### config.mk
export PLATFORM = ihp-sg13g2
export DESIGN_NAME = switch_seq_lock
export DESIGN_NICKNAME = d
export VERILOG_FILES = /design/src/rtl/swlock_pkg.sv /design/src/rtl/swlock_press_detect.sv /design/src/rtl/switch_seq_lock.sv
export SDC_FILE = /design/constraint.sdc
export NUM_CORES = 1
export LEC_CHECK = 0
export BUFFER_PORTS_ARGS = -buffer_cell sg13g2_buf_4
export CAP_MARGIN = 40
export CORE_MARGIN = 17
export CORE_UTILIZATION = 52
export CTS_CLUSTER_DIAMETER = 40
export DETAILED_ROUTE_END_ITERATION = 10
export PLACE_DENSITY_LB_ADDON = 0.05
export REMOVE_ABC_BUFFERS = 1
export SLEW_MARGIN = 20
export SYNTH_ARGS = -nofsm -noshare
export SYNTH_HDL_FRONTEND = slang
export SYNTH_SLANG_ARGS = --single-unit
### constraint.sdc
create_clock -name clk -period 1.4 [get_ports clk]
set_input_delay 0.28 -clock clk [delete_from_list [all_inputs] [get_ports clk]]
set_output_delay 0.28 -clock clk [all_outputs]
set_load 0.1 [all_outputs]
### src/rtl/swlock_pkg.sv
// Shared types and constants for the switch-sequence lock.
//   state_t      : 3-bit FSM state encoding (IDLE=0 .. LOCKOUT=4)
//   Z_*          : 2-bit status codes presented on the z output
//   timer_width  : width of the shared state timer for a set of limits
package swlock_pkg;

    typedef enum logic [2:0] {
        ST_IDLE    = 3'd0,
        ST_ENTRY   = 3'd1,
        ST_OPEN    = 3'd2,
        ST_FAIL    = 3'd3,
        ST_LOCKOUT = 3'd4
    } state_t;

    localparam logic [1:0] Z_IDLE  = 2'b01;
    localparam logic [1:0] Z_OPEN  = 2'b10;
    localparam logic [1:0] Z_ALERT = 2'b11;

    // One timer serves every timed state, so it must hold the largest limit.
    // A limit of 1 still needs a 1-bit counter.
    function automatic int timer_width(input int a, input int b, input int c);
        int m;
        m = a;
        if (b > m) m = b;
        if (c > m) m = c;
        return (m > 1) ? $clog2(m) : 1;
    endfunction

endpackage

### src/rtl/swlock_press_detect.sv
// Press detector for the switch-sequence lock.
// Optional macro: SWLOCK_SYNC_EN adds a two-flop synchroniser on sw
// (press latency +2 cycles); without it sw must already be synchronous.
// Ports:
//   clk, reset   : clock, synchronous active-high reset
//   sw           : raw switch levels
//   press_valid  : press with exactly one switch set
//   press_bad    : press with more than one switch set
//   press_idx    : index of the set switch (meaningful with press_valid)
module swlock_press_detect #(
    parameter int NUM_SW = 4,
    parameter int IDX_W  = $clog2(NUM_SW)
) (
    input  logic              clk,
    input  logic              reset,
    input  logic [NUM_SW-1:0] sw,
    output logic              press_valid,
    output logic              press_bad,
    output logic [IDX_W-1:0]  press_idx
);

    logic [NUM_SW-1:0] sw_s;

`ifdef SWLOCK_SYNC_EN
    logic [NUM_SW-1:0] sync1_q, sync1_d;
    logic [NUM_SW-1:0] sync2_q, sync2_d;

    always_comb begin
        sync1_d = sw;
        sync2_d = sync1_q;
    end

    always_ff @(posedge clk) begin
        if (reset) begin
            sync1_q <= '0;
            sync2_q <= '0;
        end else begin
            sync1_q <= sync1_d;
            sync2_q <= sync2_d;
        end
    end

    assign sw_s = sync2_q;
`else
    assign sw_s = sw;
`endif

    logic [NUM_SW-1:0] sw_q, sw_d;
    logic              press;
    logic              multi;

    always_comb begin
        sw_d = sw_s;
    end

    always_ff @(posedge clk) begin
        if (reset) begin
            sw_q <= '0;
        end else begin
            sw_q <= sw_d;
        end
    end

    // A press is the first switch going up from all-released; anything that
    // changes while a switch is still held is not a new press.
    assign press       = (sw_q == '0) && (sw_s != '0);
    // Clearing the lowest set bit leaves something only if two or more are set.
    assign multi       = |(sw_s & (sw_s - NUM_SW'(1)));
    assign press_valid = press & ~multi;
    assign press_bad   = press & multi;

    always_comb begin
        press_idx = '0;
        for (int i = 0; i < NUM_SW; i++) begin
            if (sw_s[i]) press_idx = press_idx | IDX_W'(i);
        end
    end

endmodule

### src/rtl/switch_seq_lock.sv
// Switch-sequence lock: accepts a SEQ_LEN-press code on NUM_SW switches,
// with inter-press timeout, failure counting and lockout. The code can be
// rewritten at runtime from IDLE or OPEN.
// Optional macro: SWLOCK_SYNC_EN (input synchroniser in swlock_press_detect).
// Ports:
//   clk, reset : clock, synchronous active-high reset
//   sw         : switch levels
//   code_we    : load code_in into the code register (IDLE/OPEN only)
//   code_in    : new code, step i at [i*IDX_W +: IDX_W]
//   state      : current state encoding
//   z          : status code decoded from state
//   step       : correct presses so far
//   fail_cnt   : consecutive failures (saturating)
//   unlock     : one-cycle pulse on entry to OPEN
module switch_seq_lock
    import swlock_pkg::*;
#(
    parameter int NUM_SW      = 4,
    parameter int SEQ_LEN     = 4,
    parameter int TIMEOUT     = 16,
    parameter int OPEN_CYC    = 8,
    parameter int MAX_FAIL    = 3,
    parameter int LOCKOUT_CYC = 32,
    parameter int IDX_W       = $clog2(NUM_SW),
    parameter int STEP_W      = $clog2(SEQ_LEN + 1),
    parameter int FC_W        = $clog2(MAX_FAIL + 1)
) (
    input  logic                     clk,
    input  logic                     reset,
    input  logic [NUM_SW-1:0]        sw,
    input  logic                     code_we,
    input  logic [SEQ_LEN*IDX_W-1:0] code_in,
    output logic [2:0]               state,
    output logic [1:0]               z,
    output logic [STEP_W-1:0]        step,
    output logic [FC_W-1:0]          fail_cnt,
    output logic                     unlock
);

    localparam int TMR_W = timer_width(TIMEOUT, OPEN_CYC, LOCKOUT_CYC);

    localparam logic [TMR_W-1:0]  ENTRY_LAST   = TMR_W'(TIMEOUT - 1);
    localparam logic [TMR_W-1:0]  OPEN_LAST    = TMR_W'(OPEN_CYC - 1);
    localparam logic [TMR_W-1:0]  LOCKOUT_LAST = TMR_W'(LOCKOUT_CYC - 1);
    localparam logic [STEP_W-1:0] STEP_DONE    = STEP_W'(SEQ_LEN);
    localparam logic [FC_W-1:0]   FAIL_SAT     = FC_W'(MAX_FAIL);

    state_t                          state_q, state_d;
    logic [STEP_W-1:0]               step_q, step_d;
    logic [FC_W-1:0]                 fail_cnt_q, fail_cnt_d;
    logic                            unlock_q, unlock_d;
    logic [TMR_W-1:0]                timer_q, timer_d;
    logic [SEQ_LEN-1:0][IDX_W-1:0]   code_q, code_d;
    logic [SEQ_LEN-1:0][IDX_W-1:0]   code_rst;

    logic              press_valid, press_bad, press_any;
    logic [IDX_W-1:0]  press_idx;
    logic [IDX_W-1:0]  exp_idx;
    logic [STEP_W-1:0] step_inc;
    logic              accept_press;

    swlock_press_detect #(
        .NUM_SW (NUM_SW),
        .IDX_W  (IDX_W)
    ) u_press (
        .clk         (clk),
        .reset       (reset),
        .sw          (sw),
        .press_valid (press_valid),
        .press_bad   (press_bad),
        .press_idx   (press_idx)
    );

    assign press_any = press_valid | press_bad;

    // Power-on code is the ascending walk 0,1,2,.. wrapped at NUM_SW.
    for (genvar gi = 0; gi < SEQ_LEN; gi++) begin : g_code_rst
        assign code_rst[gi] = IDX_W'(gi % NUM_SW);
    end

    // Code entry expected at the current step.
    always_comb begin
        exp_idx = code_q[0];
        for (int i = 0; i < SEQ_LEN; i++) begin
            if (step_q == STEP_W'(i)) exp_idx = code_q[i];
        end
    end

    assign step_inc = step_q + STEP_W'(1);

    always_comb begin
        state_d      = state_q;
        step_d       = step_q;
        fail_cnt_d   = fail_cnt_q;
        code_d       = code_q;
        unlock_d     = 1'b0;
        accept_press = 1'b0;

        case (state_q)
            ST_IDLE: begin
                // A code write in the same cycle swallows the press.
                if (code_we) begin
                    code_d = code_in;
                    step_d = '0;
                end else if (press_any) begin
                    if (press_valid && (press_idx == code_q[0])) begin
                        step_d  = STEP_W'(1);
                        state_d = (STEP_W'(1) == STEP_DONE) ? ST_OPEN : ST_ENTRY;
                    end else begin
                        state_d = ST_FAIL;
                    end
                end
            end
            ST_ENTRY: begin
                // A press on the final idle cycle still counts.
                if (press_any) begin
                    if (press_valid && (press_idx == exp_idx)) begin
                        accept_press = 1'b1;
                        step_d       = step_inc;
                        if (step_inc == STEP_DONE) state_d = ST_OPEN;
                    end else begin
                        state_d = ST_FAIL;
                    end
                end else if (timer_q == ENTRY_LAST) begin
                    state_d = ST_IDLE;
                    step_d  = '0;
                end
            end
            ST_OPEN: begin
                if (code_we) begin
                    code_d  = code_in;
                    state_d = ST_IDLE;
                    step_d  = '0;
                end else if (timer_q == OPEN_LAST) begin
                    state_d = ST_IDLE;
                    step_d  = '0;
                end
            end
            ST_FAIL: begin
                state_d = (fail_cnt_q == FAIL_SAT) ? ST_LOCKOUT : ST_IDLE;
            end
            ST_LOCKOUT: begin
                if (timer_q == LOCKOUT_LAST) begin
                    state_d    = ST_IDLE;
                    fail_cnt_d = '0;
                end
            end
            default: begin
                state_d = ST_IDLE;
                step_d  = '0;
            end
        endcase

        // Entry actions for OPEN and FAIL.
        if (state_d != state_q) begin
            if (state_d == ST_OPEN) begin
                fail_cnt_d = '0;
                unlock_d   = 1'b1;
            end
            if (state_d == ST_FAIL) begin
                step_d     = '0;
                fail_cnt_d = (fail_cnt_q == FAIL_SAT) ? fail_cnt_q
                                                      : fail_cnt_q + FC_W'(1);
            end
        end

        if ((state_d != state_q) || accept_press) begin
            timer_d = '0;
        end else begin
            timer_d = timer_q + TMR_W'(1);
        end
    end

    always_ff @(posedge clk) begin
        if (reset) begin
            state_q    <= ST_IDLE;
            step_q     <= '0;
            fail_cnt_q <= '0;
            unlock_q   <= 1'b0;
            timer_q    <= '0;
            code_q     <= code_rst;
        end else begin
            state_q    <= state_d;
            step_q     <= step_d;
            fail_cnt_q <= fail_cnt_d;
            unlock_q   <= unlock_d;
            timer_q    <= timer_d;
            code_q     <= code_d;
        end
    end

    always_comb begin
        case (state_q)
            ST_OPEN:    z = Z_OPEN;
            ST_FAIL:    z = Z_ALERT;
            ST_LOCKOUT: z = Z_ALERT;
            default:    z = Z_IDLE;
        endcase
    end

    assign state    = state_q;
    assign step     = step_q;
    assign fail_cnt = fail_cnt_q;
    assign unlock   = unlock_q;

endmodule

==> results by group, run 1 <==
Cells and area
  • Final std cell area, no fill: 3950 um2
  • Final core utilization: 72.5%
  • Layout Nets: 320
  • Fraction of layout cells with a size suffix above 1: roughly 18%
  • ANT cells: 0
  • Area delta synth->final: 29.6%

Critical path
  • Worst Path Max Fanout: 5
  • Crit Path Category: reg2reg
  • Worst setup SP type: flop
  • Worst EP arrival: between 1500 and 2000 ps
  • Data required time of the worst path: about 1500 ps
  • Crit path launch: step[1]
  • Worst Setup End Kind: flop
  • Worst reg2reg path startpoint: step[1]

Timing
  • Final hold violations: 0
  • Min Clock Period, post-route: 1440 ps
  • # setup viols final: 8
  • Worst Max-Slew Pin Slew: between 300 and 400 ps
  • Skew final: 6.80 ps
  • WHS: 247 ps
  • Fmax: 692 MHz
  • Unrepaired setup endpoints after global routing: yes
  • Max-fanout violation count: 0
  • Setup ws final: -44.5 ps
  • Worst slew margin: between 80% and 90%
  • Slew Viols, Final: 0
  • Tcrit/Tclk final: 103%

Global route
  • Largest net degree at the start of global routing: 9
  • Global-route wire length before repair: 9500 um
  • GRT overflow: 0
  • Initial antenna violation count: 0
  • Vias in the first global route: 1639
  • Gr usage total: 6.82%

Detailed routing
  • DR vias: between 1500 and 2000
  • Routed wire length: approximately 5600 um
  • Initial DRC count: 77
  • Mean number of vias per cell: about 5
  • Antenna Nets Post-Route: 0
  • DRC: 0
  • TritonRoute pass-1 iters: 4
  • Avg WL per Cell: around 18 um

Die
  • Chip height: around 110 um
  • Area of the core: 5450 um2
  • Die Width: ~110 um
  • I/O pins: 26
  • Initial Util: a little under three fifths
  • Tapcells: 0
  • Die area: 12200 um2
  • Row cnt: 19

Place
  • IO Port Bufs: 25
  • RD Place Congestion: about 0.49
  • Worst slack, placed: -120 ps
  • Placed cell area: roughly 3800 um2
  • Post-DP HPWL: around 4600 um

Clocking
  • Clk sinks: 26
  • H-tree depth: 2
  • CTS tree: built
  • Root buf cell: buf_4
  • Total CTS buffers: 5
  • CTS Buffer Depth: 2
  • CTS clock-pin slew for the worst setup and hold paths: about 50 ps
  • Clk Latency, worst-skew pair: approximately 200 ps

Power
  • Power Total: roughly 1.6 mW
  • PwrDens: 409 nW/um2
  • Peak VDD IR: 0.00404 V
  • Pleak: 110 nW

Synth
  • Seq/Total Area, Yosys: 41.8%
  • #FFs+latches synth: 26
  • Main flop type after synthesis: dfrbpq_1
  • Mapped cell area: around 3000 um2
  • Synth cell types: 35
  • Synth warn: 1
  • Syn_area_per_cell: 14.4 um2
  • Post-synthesis cell count: roughly 210

Hold path
  • Worst Hold Class: in2reg
  • HP Start: code_in[0]

Run status
  • Status: finished, violations left
  • Failing checks: negative setup slack

Flow run
  • Maximum Capacitance Violations: 0
## cells in the final DEF (no fill, tap or decap), drive strengths merged, types with 4 or more instances in the layout
cell type | synthesis | final
buf | 4 | 71
nand2 | 34 | 34
tiehi | 1 | 26
dfrbpq | 26 | 26
nor2 | 26 | 26
a21oi | 16 | 16
nor2b | 15 | 15
nand3 | 12 | 12
inv | 9 | 11
o21ai | 10 | 10
nand2b | 8 | 8
a21o | 7 | 7
and2 | 6 | 6
nor3 | 6 | 6
mux2 | 4 | 4
a221oi | 4 | 4
## report_power, final
group	switching [mW]	internal, mW
registers	0.0225	1.04
logic	0.150	0.111
clock network	0.156	0.136
total	0.329	1.29
## cell usage after synthesis, types with 2 or more instances
library cell  count  area (um2)
nor4_1            2        21.8
a21oi_1          14         127
nand2_1          33         240
a22oi_1           3        32.5
xor2_1            3        43.5
nand4_1           3        32.7
a21oi_2           2        29.0
nand2b_1          8        72.6
nor2_2            5        54.4
a21o_1            6        76.2
nor3_2            2        32.7
nor2_1           21         152
inv_1             9        49.0
xnor2_1           3        43.5
o21ai_1          10        90.7
nor3_1            4        36.3
nor2b_2           2        25.4
nand3_1          12         109
and2_1            6        54.4
or2_1             3        27.2
dfrbpq_1         26        1270
mux2_1            4        72.6
a221oi_1          4        58.1
and3_1            3        38.1
nor2b_1          13         118
## logic make-up after synthesis
group	Yosys count	synth area share, %
AOI/OAI and AO/OA	40	14.0
xor gates and xnor gates	6	2.86
buffers and inverters	13	3.39
DFF	26	41.8
muxes	4	2.38
other	1	0.238
and+or+nand+nor	121	35.3
## sequential cells by signal (all words and copies together), names as in the netlist
register and flops:
fail_cnt 2, u_press.sw_q 4, code_q 8, timer_q 5
state 3, unlock 1, step 3
## critical path, cell delays in order (launching register included)
cell,delay [ps]
dfrbpq_2,220
buf_1,90
mux2_1,160
nand2_1,40
nand3_1,130
mux2_1,190
a21oi_2,90
nor2_2,120
mux2_1,190
a21o_1,110
## stage by stage
stage / cells / TNS [ps]
detailed placement: 293 / -818
global placement: 293 / -473
finish: 305 / -159
floorplan: 232 / -6480
CTS: 303 / -61.6
global route: 305 / -1140
## what timing repair did
item / in CTS / in global routing
endpoints found under the setup margin: 10 / 10
hold buffers: 0 / 0
setup buffers: 3 / 2
resized for setup: 3 / 5
pin swaps: 3 / 7
## layout make-up
cell class | count | area [um2]
clock buffer | 5 | 72.6
multi-input combinational | 171 | 1680
inverter | 9 | 49.0
sequential | 26 | 1280
tie | 26 | 189
timing repair buffer | 66 | 673
clock inverter | 2 | 10.9
fill | 286 | 1500
## worst paths after layout
check	end	slack, ps	cells after the start
worst max-delay path	fail_cnt[1]	-40	9
worst min-delay path	code_q[0]	250	3
worst max register to register	fail_cnt[1]	-40	9
worst min register to register	code_q[3]	300	2
## layer usage
layer	global-route usage, %	vias up	wire [um]
Metal1	-	905	-
Metal2	18.1	647	3290
Metal3	10.2	15	2200
Metal4	0	0	99
Metal5	0	-	0
Note: power is estimated with default switching activity, not from simulation.
==> run 2: changes to the inputs <==
--- a/config.mk
+++ b/config.mk
@@ -8,7 +8,7 @@
 export BUFFER_PORTS_ARGS = -buffer_cell sg13g2_buf_4
 export CAP_MARGIN = 40
 export CORE_MARGIN = 17
-export CORE_UTILIZATION = 52
+export CORE_UTILIZATION = 62
 export CTS_CLUSTER_DIAMETER = 40
 export DETAILED_ROUTE_END_ITERATION = 10
 export PLACE_DENSITY_LB_ADDON = 0.05
==> constraint.sdc (replaced) <==
create_clock -name clk -period 1.8 [get_ports clk]
set_input_delay 0.36 -clock clk [delete_from_list [all_inputs] [get_ports clk]]
set_output_delay 0.36 -clock clk [all_outputs]
set_load 0.1 [all_outputs]
==> results by group, run 2 (synthesis results as in run 1) <==
Critical path
  • Reg2reg path depth: 8 (-1)
  • Data required time of the worst path: 1890 ps (+400 ps)
  • Worst reg2reg path startpoint: step[1]
  • Worst path max stage delay: 280 ps (+60 ps)
  • Worst Path Max Fanout: 8 (+3)
  • Worst r2r dst: fail_cnt[1]
  • Worst EP arrival: 1600 ps (+70 ps)
  • Buf+Inv Stages, Crit Path: 0 (-1)
  • CP delay by family, top: simple AND/OR/NAND/NOR gates
  • Crit path launch: step[1]
  • Stages on worst setup path: 8 (-1)
  • Setup crit end: fail_cnt[1]
  • R2r setup slk: 290 ps (+330 ps)
  • Slowest cell on the critical path: dfrbpq_1
  • Worst setup SP type: flop
  • Crit-path cells: nor2_1 > or2_1 > a221oi_1 > and3_1 > a21oi_2 > nor2_2 > mux2_1 > a21o_1
  • Crit Path Category: reg2reg
  • Worst Setup End Kind: flop

Power
  • Peak VDD IR: 0.00294 V (-27%)
  • PwrDens: 336 nW/um2 (-18%)
  • Power Total: 1.24 mW (-23%)
  • Pleak: 84.9 nW (-23%)

Clocking
  • H-tree depth: 2 (unchanged)
  • Root buf cell: buf_4
  • CTS clock-pin slew for the worst setup and hold paths: 50 ps (about the same)
  • Clk sinks: 26 (unchanged)
  • CTS tree: built
  • CTS Buffer Depth: 2 (unchanged)
  • Post-CTS setup buffers: 0 (-3)
  • Post-CTS sizing: 0 (-3)
  • CTS Hold Bufs: 0 (unchanged)
  • Clk Latency, worst-skew pair: 200 ps (about the same)
  • Total CTS buffers: 5 (unchanged)

Die
  • I/O pins: 26 (unchanged)
  • Initial Util: 64.4% (+8.4 points)
  • Die area: 10800 um2 (-11%)
  • Area of the core: 4740 um2 (-13%)
  • Chip height: 104 um (-5.8%)
  • Row cnt: 18 (-1)
  • Tapcells: 0 (unchanged)
  • Die Width: 104 um (-5.8%)

Timing
  • Worst Max-Slew Pin Slew: 337 ps (-13.6 ps)
  • Unrepaired setup endpoints after global routing: no
  • Worst slew margin: 86.5% (+0.54 points)
  • Min Clock Period, post-route: 1510 ps (+70.3 ps)
  • Skew final: 8.34 ps (+1.54 ps)
  • # setup viols final: 0 (-8)
  • Max-fanout violation count: 0 (unchanged)
  • Fmax: 660 MHz (-4.6%)
  • Slew Viols, Final: 0 (unchanged)
  • Final hold violations: 0 (unchanged)
  • Tcrit/Tclk final: 84.2% (-19 points)

Run status
  • Status: completed

Place
  • RD Place Congestion: 0.511 (+5.1%)
  • IO Port Bufs: 25 (unchanged)
  • Post-DP HPWL: 4210 um (-7.5%)

Cells and area
  • Final core utilization: 77.7% (+5.2 points)
  • Commonest non-fill, non-tap cell in the layout: nand2_1
  • Area delta synth->final: 20.7%
  • Number of flip-flops under the largest register name: 8 (unchanged)
  • Most frequent cells in the layout: 33 x nand2_1, 30 x buf_4, 26 x dfrbpq_1, 26 x tiehi, 21 x nor2_1
  • Largest Register: code_q
  • Top flop regs: code_q: 8 flops, timer_q: 5 flops, u_press.sw_q: 4 flops
  • Fraction of layout cells with a size suffix above 1: 16.2% (-1.5 points)
  • ANT cells: 0 (unchanged)
  • Layout Nets: 287 (-10%)

Hold path
  • HP Start: reset
  • Worst Hold Class: in2reg

Global route
  • Largest net degree at the start of global routing: 9 (unchanged)
  • GRT overflow: 0 (unchanged)
  • Gr usage total: 7.00% (+0.17 points)
  • Initial antenna violation count: 0 (unchanged)
  • Vias in the first global route: 1528 (-6.8%)
  • Global-route wire length before repair: 8580 um (-9.8%)

Detailed routing
  • Mean number of vias per cell: 5.46 (+6.3%)
  • DR vias: 1486 (-5.2%)
  • Routed wire length: 5130 um (-8.2%)
  • Antenna Nets Post-Route: 0 (unchanged)
  • DRC: 0 (unchanged)
  • Initial DRC count: 115 (+49%)
  • Avg WL per Cell: 18.9 um (+2.9%)
  • TritonRoute pass-1 iters: 4 (unchanged)

Flow run
  • Maximum Capacitance Violations: 0 (unchanged)
run 2: cell count changes in the layout (fill, tap and decap cells not counted), sizes merged:
cell	before	now
buf	71	38
run 2: layout make-up:
cell class | instances | area (um2)
repair buffers | 33 | 421
inverters | 9 | 49.0
multi-input cells | 171 | 1660
clock buffers | 5 | 72.6
flip-flops and latches | 26 | 1270
clock inverters | 2 | 10.9
fillers | 221 | 1060
tie cells | 26 | 189
run 2: worst reg2reg max path, delay by kind of cell (launching register included):
| kind | cells | stage delay, ps |
|---|---|---|
| AOI/OAI and AO/OA | 3 | 400 |
| DFF | 1 | 280 |
| muxes | 1 | 190 |
| and+or+nand+nor | 4 | 540 |
run 2: power breakdown:
group / internal, mW / total [mW] / switching (mW)
sequential: 0.807 / 0.823 / 0.0160
combinational: 0.0726 / 0.184 / 0.111
clock: 0.106 / 0.229 / 0.123
run 2: worst min-delay path by stage:
| stage | end | slack, ps | depth (start not counted) |
|---|---|---|---|
| after floorplan | code_q[3] | 270 | 2 |
| after global placement | code_q[3] | 290 | 2 |
| after detailed placement | code_q[4] | 300 | 2 |
| after CTS | u_press.sw_q[1] | 300 | 2 |
| after global routing | u_press.sw_q[1] | 300 | 2 |
| final | u_press.sw_q[1] | 310 | 2 |
run 2: per-stage QoR:
step                cells  TNS, ps  hold slack [ps]  cell area [um2]  setup WS (ps)
floorplan             232    -1930              269             3180           -273
global placement      265        0              289             3600            204
detailed placement    265        0              297             3600            174
CTS                   272        0              300             3680            276
global route          272        0              296             3680            102
finish                272        0              307             3680            285
run 2: per-layer routing:
metal,track usage (%),vias up,wire (um)
Metal3,10.4,25,2090
Metal4,0,0,133
Metal2,18.6,621,2910
Metal5,0,-,0
Metal1,-,840,-
==> run 3: changes to the inputs <==
--- a/config.mk
+++ b/config.mk
@@ -8,7 +8,7 @@
 export BUFFER_PORTS_ARGS = -buffer_cell sg13g2_buf_4
 export CAP_MARGIN = 40
 export CORE_MARGIN = 17
-export CORE_UTILIZATION = 62
+export CORE_UTILIZATION = 58
 export CTS_CLUSTER_DIAMETER = 40
 export DETAILED_ROUTE_END_ITERATION = 10
 export PLACE_DENSITY_LB_ADDON = 0.05
==> constraint.sdc (replaced) <==
create_clock -name clk -period 1.55 [get_ports clk]
set_input_delay 0.31 -clock clk [delete_from_list [all_inputs] [get_ports clk]]
set_output_delay 0.31 -clock clk [all_outputs]
set_load 0.1 [all_outputs]
==> results by group, run 3 (synthesis results as in run 1) <==
Clocking
  • Clk Latency, worst-skew pair: 200 ps (about the same)
  • CTS Hold Bufs: 0 (unchanged)
  • Total CTS buffers: 5 (unchanged)
  • H-tree depth: 2 (unchanged)
  • Root buf cell: buf_4
  • CTS Buffer Depth: 2 (unchanged)
  • CTS clock-pin slew for the worst setup and hold paths: 40 ps (about the same)
  • Clk sinks: 26 (unchanged)
  • CTS tree: built

Die
  • Tapcells: 0 (unchanged)
  • Chip height: 106 um (+2.3%)
  • I/O pins: 26 (unchanged)
  • Initial Util: 62.2% (-2.1 points)
  • Area of the core: 4900 um2 (+3.4%)
  • Die area: 11300 um2 (+4.6%)
  • Row cnt: 18 (unchanged)
  • Die Width: 106 um (+2.3%)

Power
  • Pleak: 89.9 nW (+5.9%)
  • PwrDens: 384 nW/um2 (+14%)
  • Sequential power share: 66.3% (-0.3 points)
  • Net Sw Frac: 20.3% (+0.050 points)
  • Int Pwr: 1.15 mW (+17%)
  • Clock power share: 18.4% (about the same)
  • Comb power frac: 15.4% (+0.5 points)
  • Peak VDD IR: 0.00583 V (+98%)
  • NetSw: 0.292 mW (+17%)

Cells and area
  • Most frequent cells in the layout: 33 x nand2_1, 31 x buf_4, 26 x tiehi, 24 x dfrbpq_1, 20 x nor2_1
  • Number of flip-flops under the largest register name: 8 (unchanged)
  • ANT cells: 0 (unchanged)
  • Layout Nets: 295 (+2.8%)
  • Fraction of layout cells with a size suffix above 1: 17.5% (+1.3 points)
  • Largest Register: code_q
  • Commonest non-fill, non-tap cell in the layout: nand2_1
  • Top flop regs: code_q: 8 flops, timer_q: 5 flops, u_press.sw_q: 4 flops
  • Area delta synth->final: 23.5%

Flow run
  • Maximum Capacitance Violations: 0 (unchanged)

Detailed routing
  • Routed wire length: 5350 um (+4.3%)
  • DR vias: 1544 (+3.9%)
  • Antenna Nets Post-Route: 0 (unchanged)
  • Initial DRC count: 138 (+20%)
  • TritonRoute pass-1 iters: 4 (unchanged)
  • Avg WL per Cell: 19.1 um (+1.3%)
  • Mean number of vias per cell: 5.51 (+0.93%)
  • DRC: 0 (unchanged)

Place
  • IO Port Bufs: 25 (unchanged)
  • Worst slack, placed: -24.1 ps (-198 ps)
  • RD Place Congestion: 0.489 (-4.4%)
  • Post-DP HPWL: 4290 um (+1.9%)

Global route
  • GRT overflow: 0 (unchanged)
  • Vias in the first global route: 1552 (+1.6%)
  • Largest net degree at the start of global routing: 9 (unchanged)
  • Initial antenna violation count: 0 (unchanged)
  • Gr usage total: 7.04% (+0.040 points)
  • Global-route wire length before repair: 8940 um (+4.3%)

Timing
  • Min Clock Period, post-route: 1490 ps (-25.3 ps)
  • Tcrit/Tclk final: 96.1% (+12 points)
  • WHS: 257 ps (-50.9 ps)
  • Skew final: 2.92 ps (-5.43 ps)
  • Final hold violations: 0 (unchanged)
  • Worst slew margin: 86.1% (-0.42 points)
  • Max-fanout violation count: 0 (unchanged)
  • Setup ws final: 60.5 ps (-225 ps)
  • Slew Viols, Final: 0 (unchanged)
  • # setup viols final: 0 (unchanged)
  • Worst Max-Slew Pin Slew: 348 ps (+10.6 ps)
  • Fmax: 671 MHz (+1.7%)

Hold path
  • Worst Hold Class: in2reg
  • Hold Crit Depth: 2 (unchanged)

Critical path
  • R2r setup slk: 60 ps (-220 ps)
  • Worst setup SP type: flop
  • Data required time of the worst path: 1620 ps (-270 ps)
  • Reg2reg path depth: 8 (unchanged)
  • CP dominant cell by count: nor3_2
  • Worst path max stage delay: 280 ps (about the same)
  • Slowest cell on the critical path: dfrbpq_1
  • Crit Path Category: reg2reg
  • Worst Setup End Kind: flop
  • Worst Path Max Fanout: 8 (unchanged)
  • Crit-path cells: nor2b_2 > and2_1 > a221oi_1 > nand3_1 > nor3_2 > a21o_1 > a22oi_1 > nor3_2
  • Worst EP arrival: 1560 ps (-40 ps)

Run status
  • Status: completed
[run 3: cell types whose count changed in the layout (fill, tap and decap cells not counted)]
cell | previous run | this run
buf_1 | 8 | 15
dfrbpq_1 | 26 | 24
dfrbpq_2 | 0 | 2
buf_4 | 30 | 31
nor2_1 | 21 | 20
nor2_2 | 5 | 6
nor4_1 | 2 | 1
nor4_2 | 1 | 2
[run 3: critical path: cells and delay by family (launching register included)]
| kind | cells | cell delay, ps |
|---|---|---|
| flops | 1 | 280 |
| simple gates | 5 | 630 |
| compound gates | 3 | 440 |
[run 3: cell type report]
class / count / area (um2)
flip-flops and latches: 26 / 1280
tie cells: 26 / 189
clock inverters: 2 / 10.9
repair buffers: 41 / 486
multi-input cells: 171 / 1680
fillers: 233 / 1140
clock buffers: 5 / 72.6
inverters: 9 / 49.0
[run 3: worst paths after layout]
kind / start / endpoint
worst max register to register: step[2] / step[2]
worst min-delay path: reset / state[2]
worst max-delay path: step[2] / step[2]
worst min register to register: timer_q[0] / timer_q[0]
[run 3: power by group through the flow]
stage	registers (mW)	clock network [mW]	logic (mW)
floorplan	0.984	0	0.125
global placement	0.968	0	0.211
detailed placement	0.969	0	0.214
CTS	0.956	0.276	0.215
global route	0.959	0.293	0.245
finish	0.957	0.265	0.222
[run 3: stage by stage]
stage / utilization, % / TNS (ps) / power [mW] / cell area (um2) / instances
final: 76.8 / 0 / 1.44 / 3760 / 280
after global routing: 76.8 / -78.5 / 1.50 / 3760 / 280
after CTS: 76.1 / 0 / 1.45 / 3730 / 279
after detailed placement: 74.4 / -26.6 / 1.18 / 3650 / 272
after global placement: 74.4 / 0 / 1.18 / 3650 / 272
after floorplan: - / -4440 / 1.11 / 3180 / 232
[run 3: repair_timing]
| item | CTS | global route |
|---|---|---|
| setup endpoints to repair | 0 | 10 |
| gates resized for setup | 0 | 4 |
| setup buffers | 0 | 1 |
[run 3: metal layers]
| metal | up-vias | wire length (um) | global-route usage (%) |
|---|---|---|---|
| Metal2 | 641 | 3100 | 18.7 |
| Metal5 | - | 9 | 0 |
| Metal1 | 853 | - | - |
| Metal4 | 2 | 187 | 0.0861 |
| Metal3 | 48 | 2050 | 10.4 |
